**src/rtl/serial_to_parallel_4b_if.sv**
```systemverilog
// Handshake bundle for the serial-to-parallel receiver: serial bit input side,
// parallel word output side and status.
interface serial_to_parallel_4b_if #(
  parameter int unsigned WIDTH = 4
);
  logic             start;
  logic             msb_first;
  logic             bit_valid;
  logic             bit_in;
  logic [WIDTH-1:0] data_out;
  logic             data_valid;
  logic             data_ready;
  logic             busy;
  logic             overrun;

  modport slave (
    input  start, msb_first, bit_valid, bit_in, data_ready,
    output data_out, data_valid, busy, overrun
  );

  modport master (
    output start, msb_first, bit_valid, bit_in, data_ready,
    input  data_out, data_valid, busy, overrun
  );
endinterface

```
**src/rtl/serial_to_parallel_4b.sv**
```systemverilog
// Reassembles a serial carry-out bit stream (LSB- or MSB-first) into WIDTH-bit
// words, delivered over valid/ready with one held-word slot and sticky overrun.
module serial_to_parallel_4b #(
  parameter int unsigned WIDTH = 4
) (
  input  logic                   clk,
  input  logic                   rst,
  serial_to_parallel_4b_if.slave bus
);
  localparam int unsigned CNT_W = $clog2(WIDTH);

  typedef enum logic [1:0] {S_IDLE, S_SHIFT, S_HOLD} state_e;

  state_e           state_q, state_d;
  logic [WIDTH-1:0] sr_q, sr_d, sr_next;
  logic [WIDTH-1:0] data_out_q, data_out_d;
  logic [CNT_W-1:0] cnt_q, cnt_d;
  logic             order_q, order_d;
  logic             data_valid_q, data_valid_d;
  logic             overrun_q, overrun_d;
  logic             busy_q, busy_d;
  logic             slot_free, handshake, last_bit;

  always_comb begin
    handshake    = data_valid_q & bus.data_ready;
    slot_free    = ~data_valid_q | bus.data_ready;
    last_bit     = (cnt_q == CNT_W'(WIDTH - 1));
    sr_next      = order_q ? {sr_q[WIDTH-2:0], bus.bit_in} : {bus.bit_in, sr_q[WIDTH-1:1]};
    state_d      = state_q;
    sr_d         = sr_q;
    cnt_d        = cnt_q;
    order_d      = order_q;
    overrun_d    = overrun_q;
    data_out_d   = data_out_q;
    // A consumed word frees the slot unless something below reloads it
    data_valid_d = data_valid_q & ~bus.data_ready;

    if (bus.start) begin
      // start (re)opens a frame from any state; a same-cycle bit is dropped
      state_d   = S_SHIFT;
      sr_d      = '0;
      cnt_d     = '0;
      order_d   = bus.msb_first;
      overrun_d = 1'b0;
    end else begin
      case (state_q)
        S_SHIFT: begin
          if (bus.bit_valid) begin
            sr_d = sr_next;
            if (last_bit) begin
              cnt_d = '0;
              if (slot_free) begin
                data_out_d   = sr_next;
                data_valid_d = 1'b1;
              end else begin
                state_d = S_HOLD;
              end
            end else begin
              cnt_d = cnt_q + CNT_W'(1);
            end
          end
        end
        S_HOLD: begin
          if (bus.bit_valid) overrun_d = 1'b1;
          if (handshake) begin
            data_out_d   = sr_q;
            data_valid_d = 1'b1;
            cnt_d        = '0;
            state_d      = S_SHIFT;
          end
        end
        default: ;
      endcase
    end

    busy_d = (state_d != S_IDLE);
  end

  always_ff @(posedge clk) begin
    if (rst) begin
      state_q      <= S_IDLE;
      sr_q         <= '0;
      cnt_q        <= '0;
      order_q      <= 1'b0;
      data_out_q   <= '0;
      data_valid_q <= 1'b0;
      overrun_q    <= 1'b0;
      busy_q       <= 1'b0;
    end else begin
      state_q      <= state_d;
      sr_q         <= sr_d;
      cnt_q        <= cnt_d;
      order_q      <= order_d;
      data_out_q   <= data_out_d;
      data_valid_q <= data_valid_d;
      overrun_q    <= overrun_d;
      busy_q       <= busy_d;
    end
  end

  assign bus.data_out   = data_out_q;
  assign bus.data_valid = data_valid_q;
  assign bus.busy       = busy_q;
  assign bus.overrun    = overrun_q;
endmodule
```
**src/flat_wrapper.sv**
```systemverilog
// flat-port wrapper written by rule: the top's interface ports become plain ports
module serial_to_parallel_4b_flat 
#(
  parameter int unsigned WIDTH = 4
)
  (clk, rst, bus_start, bus_msb_first, bus_bit_valid, bus_bit_in, bus_data_ready, bus_data_out, bus_data_valid, bus_busy, bus_overrun);
  serial_to_parallel_4b_if #(.WIDTH(WIDTH)) bus_i ();
  input  logic clk;
  input  logic rst;
  input wire logic [$bits(bus_i.start)-1:0] bus_start;
  input wire logic [$bits(bus_i.msb_first)-1:0] bus_msb_first;
  input wire logic [$bits(bus_i.bit_valid)-1:0] bus_bit_valid;
  input wire logic [$bits(bus_i.bit_in)-1:0] bus_bit_in;
  input wire logic [$bits(bus_i.data_ready)-1:0] bus_data_ready;
  output wire logic [$bits(bus_i.data_out)-1:0] bus_data_out;
  output wire logic [$bits(bus_i.data_valid)-1:0] bus_data_valid;
  output wire logic [$bits(bus_i.busy)-1:0] bus_busy;
  output wire logic [$bits(bus_i.overrun)-1:0] bus_overrun;
  assign bus_i.start = bus_start;
  assign bus_i.msb_first = bus_msb_first;
  assign bus_i.bit_valid = bus_bit_valid;
  assign bus_i.bit_in = bus_bit_in;
  assign bus_i.data_ready = bus_data_ready;
  assign bus_data_out = bus_i.data_out;
  assign bus_data_valid = bus_i.data_valid;
  assign bus_busy = bus_i.busy;
  assign bus_overrun = bus_i.overrun;
  serial_to_parallel_4b #(.WIDTH(WIDTH)) u_core (.clk(clk), .rst(rst), .bus(bus_i));
endmodule
```
**config.mk**
```make
export PLATFORM = asap7
export DESIGN_NAME = serial_to_parallel_4b_flat
export DESIGN_NICKNAME = d
export VERILOG_FILES = /design/src/rtl/serial_to_parallel_4b_if.sv /design/src/rtl/serial_to_parallel_4b.sv /design/src/flat_wrapper.sv
export SDC_FILE = /design/constraint.sdc
export NUM_CORES = 1
export LEC_CHECK = 0
export ABC_AREA = 1
export BUFFER_PORTS_ARGS = -buffer_cell BUFx2_ASAP7_75t_R
export CAP_MARGIN = 20
export CORE_MARGIN = 3
export CORE_UTILIZATION = 64
export CORNER = BC
export CTS_BUF_LIST = BUFx2_ASAP7_75t_R
export DETAILED_ROUTE_END_ITERATION = 7
export GPL_ROUTABILITY_DRIVEN = 0
export PLACE_DENSITY = 0.85
export RECOVER_POWER = 100
export SLEW_MARGIN = 15
export SYNTH_ARGS = -nofsm -noshare
export SYNTH_HDL_FRONTEND = slang
export SYNTH_SLANG_ARGS = --single-unit
```
**constraint.sdc**
```tcl
# times in ps, capacitances in fF
create_clock -name clk -period 340 [get_ports clk]
set_input_delay 51 -clock clk [delete_from_list [all_inputs] [get_ports clk]]
set_output_delay 51 -clock clk [all_outputs]
set_load 10 [all_outputs]
```
# [After elaboration in Yosys (flattened, before gate mapping)]
# Cells that the tools add are included.
# Widths: inputs -> output; s select.
[op_classes] bitwise=6 n_reduce_logical=7 n_mux=22 eq_ne=7 add_sub_neg=1
[op_table] op="$mux 4" count=5
[op_table] op="$mux 2" count=8
[op_table] op="$pmux 2 s2" count=2
[op_table] op="$pmux 4 s2" count=1
[op_table] op="$ne 2x1->1 const B" count=3
[op_table] op="$reduce_and 6->1" count=1
[op_table] op="$mux 1" count=5
[op_table] op="$eq 2x2->1 const B" count=2
[op_table] op="$reduce_and 2->1" count=2
[op_table] op="$reduce_bool 2->1" count=2
[op_table] op="$not 1->1" count=3
[op_table] op="$reduce_and 3->1" count=1
[op_table] op="$add 2x1->2 const B" count=1
[op_table] op="$and 1x1->1" count=2
[op_table] op="$eq 2x1->1 const B" count=1
[op_table] op="$ne 2x2->1 const B" count=1
[op_table] op="$pmux 1 s2" count=1
[op_table] op="$reduce_or 2->1" count=1
[op_table] op="$or 1x1->1" count=1
[totals] in_bits=7 word_cells=51 output_inout_bits=7 reg_bits=16

# [Longest topological paths before layout]
# Gate-level depths: netlist of the first run.
[logic_depth] depth_word=8 depth_mapped=8 mapped_depth_nobuf=7

# [Worst setup path before layout of the first run]
# OpenSTA, ideal clock, no wires.
[synth_path] kind="reg-to-reg" from="reg u_core.state_q[1]" to="reg u_core.cnt_q[1]" period_less_slack_ps=166.4 setup_ps=15.1 arrival_ps=151.3 n_path_buf=1 slack_ps=173.6 stages_incl_launch_ff=9 required_ps=324.9 path_cell_list="DFFHQNx1 BUFx6f INVx5 NOR2x2 NAND2x2 NAND2x2 INVx6 OA21x2 NOR2x2"
[synth_between] elab_chain_cells=3 word_cells_on_any_way=7 classes_between="eq/ne: 4; mux: 1; reduce/logical: 2"
[synth_rtl] item="from (decl)" line="serial_to_parallel_4b.sv:14" source="state_e state_q, state_d;"
[synth_rtl] item="from (signal assigned)" line="serial_to_parallel_4b.sv:90" source="state_q <= state_d;"
[synth_rtl] item="$eq 2x2->1 or $eq 2x1->1 (tied branches)" line="serial_to_parallel_4b.sv:46" source="case (state_q)"
[synth_rtl] item="$ne 2x1->1 (no source line), or another cell as far along"
[synth_rtl] item="$reduce_and 3->1 (no source line)"
[synth_rtl] item="to (signal assigned)" line="serial_to_parallel_4b.sv:92" source="cnt_q <= cnt_d;"
[synth_rtl] item="to (decl)" line="serial_to_parallel_4b.sv:17" source="logic [CNT_W-1:0] cnt_q, cnt_d;"
# Parallel ways exist; a longest one is shown, timed or not.
# A chain may end at the register's enable or synchronous reset.

# [Worst setup path after layout of the first run]
[layout_path] from="reg u_core.state_q[0]" to="reg u_core.cnt_q[1]"
# The elaborated chain is that of the path after synthesis.

==> results_dict.tcl, run 1 <==
set metrics [dict create \
    period_needed_ps 219 \
    drc 0 \
    yosysTopAreaCell "DFFHQNx1" \
    p_leak_nw 9.41 \
    slew_violations 0 \
    rsz0062_at_grt "false" \
    yosys_most_used_dff "DFFHQNx1" \
    io_buffers 13 \
    numCtsBuffers 3 \
    multi_input_area_sq_um 8.30 \
    pwr_density_cell_mw_per_mm2 8560 \
    path_max_fanout 7 \
    clock_latency_ps 33 \
    initial_utilization_pct 72.3 \
    std_cell_rows 16 \
    ys_async_sr_fraction_pct 0 \
    max_freq_mhz 4560 \
    skew_ps 2.59 \
    critical_path_buf_inv_count 1 \
    drtAntennaViolNets 0 \
    setup_slack_ps 121 \
    synthTopCellsByArea "DFFHQNx1, OAI21x1, NAND2x1, AOI21x1, AO21x1" \
    die_h_um 10.8 \
    cts_root_buf "BUFx2" \
    yosysWarningCount 1 \
    gr-usage-all-layers_pct 2.87 \
    dr.pass1.iters 2 \
    htreeDepth 1 \
    min_period_over_period_pct 64.5 \
    cts_tree "done" \
    syn_nets 130 \
    die_w_um 10.8 \
    grt_max_degree 11 \
    fin_area_sq_um 16.3 \
    ys_types 19 \
    end_kind "flip-flop" \
    postCtsSetupBuffers 0 \
    synth.cell_area_sq_um 14.8 \
    dpl_cell_area_sq_um 16.2 \
    wl_um 259 \
    hold_viol_final 0 \
    drt_iter0_markers 23 \
    hold_buffers 0 \
    clk_pin_slew_ps 24 \
    overflow 0 \
    seqCellArea_sq_um 4.67 \
    critPathSlowestCell "DFFHQNx1" \
    top_level_ports 14 \
    wire_per_inst_um 1.55 \
    tightest_slew_ps 85.0 \
    ys_seq_elements 16 \
    die-area_sq_um 117 \
    dpl_worst_slack_ps 153 \
    cts_buffer_depth 2 \
    num_antenna_cells 0 \
    detailroute.via_count 987 \
    peakVddDrop_mv 3.85 \
    drive_above_1_share_pct 23.0 \
    status "complete, no violations" \
    vias_per_cell 5.91 \
    ctsResizeCount 0 \
    hpwl_um 227 \
    finalSetupTns_ps 0 \
    syn2layout_area_growth_pct 9.53 \
    final_nets 143 \
    arrival_ps 245 \
    path_class "flip-flop to flip-flop" \
    cts.sinks 16 \
    setup_viol 0 \
    hold_slack_ps 28.5 \
    path_cells "NOR2x1 > NAND2x1 > NAND2x1 > INVx6 > OA21x2 > NOR2x2" \
    maxSlewHeadroom_pct 73.5 \
    crit_required_ps 366 \
    max_stage_delay_ps 62 \
    synthCells 123 \
    yosysTopAreaCellShare_pct 31.4 \
    fill_cells 112 \
    start_kind "flip-flop" \
    crit_top_cell "NAND2x1" \
    maxCapViolCount 0 \
    crit_family "simple AND/OR/NAND/NOR gates" \
    grt_pass1_wl_um 429 \
    coreArea_sq_um 20.5 \
    seq_area_frac_synth_pct 31.4 \
    min_path_type "input pin to flip-flop" \
    syn_avg_cell_area_sq_um 0.121 \
    first_global_vias 932 \
]
## area by class of cell
cell class                      count  area share (%)
Multi-Input combinational cell     80            51.0
Clock buffer                        3            1.35
Clock inverter                      1           0.359
Timing Repair Buffer               13            5.83
Tap cell                           32            5.74
Inverter                           22            7.00
Sequential cell                    16            28.7
## power breakdown
| group | switching (W) | total (W) | internal [W] |
|---|---|---|---|
| sequential | 0.00000326 | 0.0000759 | 0.0000726 |
| combinational | 0.0000170 | 0.0000261 | 0.00000905 |
| clock | 0.0000242 | 0.0000372 | 0.0000130 |
## path summary, 6_finish.rpt
path	cells after the start	endpoint	slack (ps)	startpoint
max	6	u_core.cnt_q[1]	121	u_core.state_q[0]
min	2	u_core.bus.data_out[0]	29	rst
max reg2reg	6	u_core.cnt_q[1]	121	u_core.state_q[0]
min reg2reg	1	u_core.sr_q[0]	38	u_core.sr_q[0]
## synth_stat cells (3+ instances only)
cell,count
AND2x2,4
AO21x1,12
AOI21x1,11
BUFx2,3
DFFHQNx1,16
INVx1,19
NAND2x1,17
NAND2x2,3
NAND3x1,4
NOR2x1,6
NOR2x2,3
OA21x2,3
OAI21x1,14
## flip-flops by register name, summed over array words and instances, names as in the netlist
register	flops
u_core.bus.data_valid	1
u_core.cnt_q	2
u_core.bus.overrun	1
u_core.state_q	2
u_core.sr_q	4
u_core.bus.busy	1
u_core.order_q	1
u_core.bus.data_out	4
## cells by family (layout without fill, tap and decap cells)
| kind of cell | Yosys count | count (layout) | synth area share (%) |
|---|---|---|---|
| flops | 16 | 16 | 31.4 |
| buf+inv | 27 | 39 | 11.1 |
| compound gates | 43 | 43 | 31.3 |
| simple gates | 37 | 37 | 26.1 |
## through the flow
stage	instances	power, W	util, %
2_1_floorplan	123	0.000102	-
3_3_place_gp	163	0.000105	79.0
3_5_place_dp	163	0.000106	79.0
4_1_cts	167	0.000140	80.3
5_1_grt	167	0.000142	79.2
6_report	167	0.000139	79.2
## metal layers
| layer | global-route usage [%] | vias to the layer above | wire, um |
|---|---|---|---|
| M7 | 0 | - | 0 |
| M5 | 0.710 | 0 | 8 |
| M1 | - | 415 | - |
| M6 | 0 | 0 | 0 |
| M3 | 5.43 | 45 | 119 |
| M4 | 1.37 | 10 | 23 |
| M2 | 6.42 | 517 | 108 |
## placed cells by master (no fill, tap or decap), drive strengths merged
| master | count |
|---|---|
| DFFHQN | 16 |
| OAI21 | 14 |
| AND2 | 4 |
| NAND2 | 20 |
| NAND3 | 4 |
| OA21 | 3 |
| NOR2 | 9 |
| BUF | 16 |
| AOI21 | 11 |
| OA211 | 2 |
| AOI22 | 1 |
| INV | 23 |
| AO21 | 12 |
Power figures use the tool's default switching activity.
==> inputs of run 2 (changes only) <==
--- a/config.mk
+++ b/config.mk
@@ -9,12 +9,12 @@
 export BUFFER_PORTS_ARGS = -buffer_cell BUFx2_ASAP7_75t_R
 export CAP_MARGIN = 20
 export CORE_MARGIN = 3
-export CORE_UTILIZATION = 64
+export CORE_UTILIZATION = 54
 export CORNER = BC
 export CTS_BUF_LIST = BUFx2_ASAP7_75t_R
 export DETAILED_ROUTE_END_ITERATION = 7
 export GPL_ROUTABILITY_DRIVEN = 0
-export PLACE_DENSITY = 0.85
+export PLACE_DENSITY = 0.76
 export RECOVER_POWER = 100
 export SLEW_MARGIN = 15
 export SYNTH_ARGS = -nofsm -noshare
==> constraint.sdc (replaced) <==
# times in ps, capacitances in fF
create_clock -name clk -period 190 [get_ports clk]
set_input_delay 28.5 -clock clk [delete_from_list [all_inputs] [get_ports clk]]
set_output_delay 28.5 -clock clk [all_outputs]
set_load 10 [all_outputs]
==> run 2 against run 1 <==
Effect of this change:
- power up 76%
- routed wire length down 3.1%
- combinational power up 87%
- critical path type unchanged
==> results_dict.tcl, run 2 (synthesized netlist as in run 1, its figures left out) <==
set metrics [dict create \
    overflow 0 \
    std_cell_rows 18 \
    peakVddDrop_mv 7.95 \
    hold_buffers 0 \
    grt_pass1_wl_um 424 \
    final_cell_mix "INVx1, BUFx2, NAND2x1" \
    grt_max_degree 11 \
    io_buffers 13 \
    num_antenna_cells 0 \
    layout_commonest_cell "INVx1" \
    hp-start "rst" \
    dr.pass1.iters 4 \
    slew_violations 0 \
    hpwl_um 217 \
    crit_required_ps 217 \
    rsz0062_at_grt "false" \
    min_period_over_period_pct 91.2 \
    maxCapViolCount 0 \
    drive_above_1_share_pct 25.5 \
    dr.max_layer_used "M5" \
    path_max_fanout 7 \
    htreeDepth 1 \
    m3_length_um 115 \
    status "complete, no violations" \
    maxSlewHeadroom_pct 76.0 \
    die_h_um 11.2 \
    syn2layout_area_growth_pct 12.3 \
    cts_root_buf "BUFx2" \
    die-area_sq_um 126 \
    max_freq_mhz 5770 \
    top_level_ports 14 \
    cts_buffer_depth 2 \
    first_global_vias 917 \
    start_kind "flip-flop" \
    min_path_type "input pin to flip-flop" \
    die_w_um 11.2 \
    wl_um 251 \
    timing.rr.start "u_core.state_q[1]" \
    ctsResizeCount 0 \
    startpoint "u_core.state_q[1]" \
    drc 0 \
    drtAntennaViolNets 0 \
    wire_per_inst_um 1.45 \
    tightest_slew_ps 76.8 \
    dr_wl_m4_um 19 \
    p_leak_nw 9.69 \
    period_needed_ps 173 \
    setup_slack_ps 16.7 \
    pwr_density_cell_mw_per_mm2 14700 \
    cts_tree "done" \
    arrival_ps 200 \
    clock_latency_ps 32 \
    fin_util_pct 66.1 \
    hold_viol_final 0 \
    initial_utilization_pct 58.9 \
    wl_m2_um 105 \
    clk_pin_slew_ps 19 \
    drt_iter0_markers 2 \
    cts.sinks 16 \
    finalSetupTns_ps 0 \
    postCtsSetupBuffers 0 \
    path_class "flip-flop to flip-flop" \
    final_nets 146 \
    vias_per_cell 5.64 \
    gr-usage-all-layers_pct 2.69 \
    detailroute.via_count 976 \
    setup_viol 0 \
    end_kind "flip-flop" \
    dpl_worst_slack_ps 13.8 \
    numCtsBuffers 3 \
    coreArea_sq_um 25.2 \
    skew_ps 1.91 \
]
run 2: changes by cell type in the layout (fill, tap and decap cells not counted):
| cell | before | now |
|---|---|---|
| BUFx2 | 16 | 18 |
| NAND2x1 | 19 | 17 |
| NAND2x2 | 1 | 3 |
| BUFx3 | 0 | 1 |
| INVx2 | 1 | 0 |
run 2: layer usage:
metal	track usage [%]	up-vias
M1	-	420
M2	5.68	514
M3	4.86	32
M4	1.53	10
M5	1.13	0
M6	0	0
M7	0	-
run 2: report_power, final:
group / switching [W] / internal (W) / total, W
Combinational: 0.0000315 / 0.0000174 / 0.0000489
Clock: 0.0000384 / 0.0000216 / 0.0000600
Sequential: 0.00000538 / 0.000130 / 0.000135
run 2: path summary, 6_finish.rpt:
check / end / slack, ps / depth (start not counted)
worst min register to register: u_core.sr_q[0] / 36 / 1
worst min-delay path: u_core.bus.data_out[3] / 8 / 2
worst max-delay path: u_core.cnt_q[1] / 17 / 7
worst max register to register: u_core.cnt_q[1] / 17 / 7
run 2: final cells by class:
class / instances / area, sq um
clock buffers: 3 / 0.219
flip-flops and latches: 16 / 4.67
well taps: 36 / 1.05
inverters: 22 / 1.14
fillers: 166 / 8.53
multi-input cells: 80 / 8.41
repair buffers: 16 / 1.18
run 2: per-stage QoR:
step / power [W] / hold slack (ps) / cell area, sq um / instances
2_1_floorplan: 0.000183 / 35.1 / 14.8 / 123
3_3_place_gp: 0.000190 / 36.2 / 16.6 / 170
3_5_place_dp: 0.000190 / 36.4 / 16.6 / 170
4_1_cts: 0.000248 / 6.50 / 16.8 / 173
5_1_grt: 0.000253 / 6.19 / 16.7 / 173
6_report: 0.000244 / 7.75 / 16.7 / 173
run 2: critical path, cell delays in order (launching register included):
cell and delay (ps):
DFFHQNx1 60, INVx5 10, NOR2x1 14, NAND2x2 17, NAND2x2 26, INVx6 11, OA21x2 20, NOR2x2 7
==> inputs of run 3 (changes only) <==
--- a/config.mk
+++ b/config.mk
@@ -11,7 +11,7 @@
 export CORE_MARGIN = 3
 export CORE_UTILIZATION = 54
 export CORNER = BC
-export CTS_BUF_LIST = BUFx2_ASAP7_75t_R
+export CTS_BUF_LIST = BUFx4_ASAP7_75t_R BUFx8_ASAP7_75t_R
 export DETAILED_ROUTE_END_ITERATION = 7
 export GPL_ROUTABILITY_DRIVEN = 0
 export PLACE_DENSITY = 0.76
==> run 3 against run 2 <==
Effect of this change:
- maximum frequency up 0.58%
- highest routed layer unchanged
- hold slack lost 4.1 ps
- utilization grew 0.35 points
- die area is the same
- critical path depth stayed put
- global-route usage hardly changed
- largest cell class unchanged
- final area grew 0.53%
- register-to-register slack about the same
- count of clock-buffer cells in the layout did not move
- via count down 1.3%
==> results_dict.tcl, run 3 (synthesized netlist as in run 1, its figures left out) <==
set metrics [dict create \
    die_h_um 11.2 \
    hpwl_um 217 \
    path_class "flip-flop to flip-flop" \
    die_w_um 11.2 \
    dr_wl_m4_um 22 \
    min_path_type "input pin to flip-flop" \
    arrival_ps 204 \
    htreeDepth 1 \
    coreArea_sq_um 25.2 \
    wire_per_inst_um 1.45 \
    cts_buffer_depth 2 \
    drc 0 \
    fill_cells 164 \
    status "complete, no violations" \
    hp-start "rst" \
    crit_required_ps 221 \
    hold_slack_ps 3.67 \
    gr-usage-all-layers_pct 2.67 \
    setup_viol 0 \
    seqCellArea_sq_um 4.67 \
    multi_input_area_sq_um 8.41 \
    std_cell_rows 18 \
    timing.rr.start "u_core.state_q[1]" \
    cts.sinks 16 \
    initial_utilization_pct 58.9 \
    layout_commonest_cell "INVx1" \
    peakVddDrop_mv 8.82 \
    pwr_density_cell_mw_per_mm2 15600 \
    clk_pin_slew_ps 14 \
    hold_depth 2 \
    skew_ps 1.38 \
    r2r_end "u_core.cnt_q[1]" \
    slew_violations 0 \
    top_level_ports 14 \
    wl_um 250 \
    maxSlewHeadroom_pct 76.1 \
    worstRegToRegCells 7 \
    final_cell_mix "INVx1, NAND2x1, DFFHQNx1" \
    grt_max_degree 11 \
    first_global_vias 914 \
    cts_tree "done" \
    tightest_slew_ps 76.6 \
    syn2layout_area_growth_pct 12.9 \
    ctsResizeCount 0 \
    period_needed_ps 172 \
    m3_length_um 115 \
    vias_per_cell 5.57 \
    p_leak_nw 9.79 \
    hold_viol_final 0 \
    cts_root_buf "BUFx4" \
    clock_latency_ps 37 \
    final_nets 146 \
    num_antenna_cells 0 \
    drive_above_1_share_pct 25.5 \
    io_buffers 13 \
    start_kind "flip-flop" \
    grt_pass1_wl_um 422 \
    overflow 0 \
    min_period_over_period_pct 90.7 \
    rsz0062_at_grt "false" \
    finalSetupTns_ps 0 \
    dr.pass1.iters 4 \
    drt_iter0_markers 2 \
    dr.max_layer_used "M5" \
    die-area_sq_um 126 \
    end_kind "flip-flop" \
    maxCapViolCount 0 \
    detailroute.via_count 963 \
    postCtsSetupBuffers 0 \
    numCtsBuffers 3 \
    max_freq_mhz 5800 \
    hold_buffers 0 \
    rrSetupSlack_ps 18 \
    drtAntennaViolNets 0 \
    holdPathEnd "u_core.bus.data_out[3]" \
    wl_m2_um 101 \
    path_max_fanout 7 \
]
-- run 3: cell count changes in the layout (fill, tap and decap cells not counted) --
cell / previous run / this run
BUFx2: 18 / 15
BUFx4: 0 / 3
-- run 3: critical path: stages, from the launching register on --
cell and delay (ps):
DFFHQNx1 59, INVx5 10, NOR2x1 14, NAND2x2 17, NAND2x2 26, INVx6 11, OA21x2 20, NOR2x2 7
-- run 3: how the worst max path moves through the flow --
stage	from	end	slack, ps	cells after the start
floorplan	u_core.state_q[1]	u_core.cnt_q[1]	24	8
global placement	u_core.state_q[1]	u_core.cnt_q[1]	16	7
detailed placement	u_core.state_q[1]	u_core.cnt_q[1]	14	7
CTS	u_core.state_q[1]	u_core.cnt_q[1]	19	7
global route	u_core.state_q[1]	u_core.cnt_q[1]	11	7
finish	u_core.state_q[1]	u_core.cnt_q[1]	18	7
-- run 3: area by class of cell --
type	instances	area share (%)
multi-input cells	80	50.2
flip-flops and latches	16	27.9
repair buffers	16	7.05
inverters	22	6.79
well taps	36	6.27
clock buffers	3	1.83
-- run 3: layer usage --
metal  GRT usage (%)  vias to the layer above
M7                 0                        -
M6                 0                        0
M4              1.44                       10
M1                 -                      420
M3              4.86                       30
M2              5.65                      503
M5              1.13                        0
-- run 3: per-stage QoR --
stage	instance area (sq um)	total power [W]	setup WS [ps]	util, %	instances
2_1_floorplan	14.8	0.000183	23.6	-	123
3_3_place_gp	16.6	0.000190	15.6	65.9	170
3_5_place_dp	16.6	0.000190	13.8	65.9	170
4_1_cts	16.9	0.000265	19.2	67.1	173
5_1_grt	16.8	0.000270	11.0	66.5	173
6_report	16.8	0.000262	17.7	66.5	173
-- run 3: power breakdown --
part	switching, W	leakage [nW]	internal (W)	total (W)
Clock	0.0000385	0.228	0.0000380	0.0000764
Sequential	0.00000537	2.61	0.000131	0.000136
Combinational	0.0000315	6.95	0.0000174	0.0000489
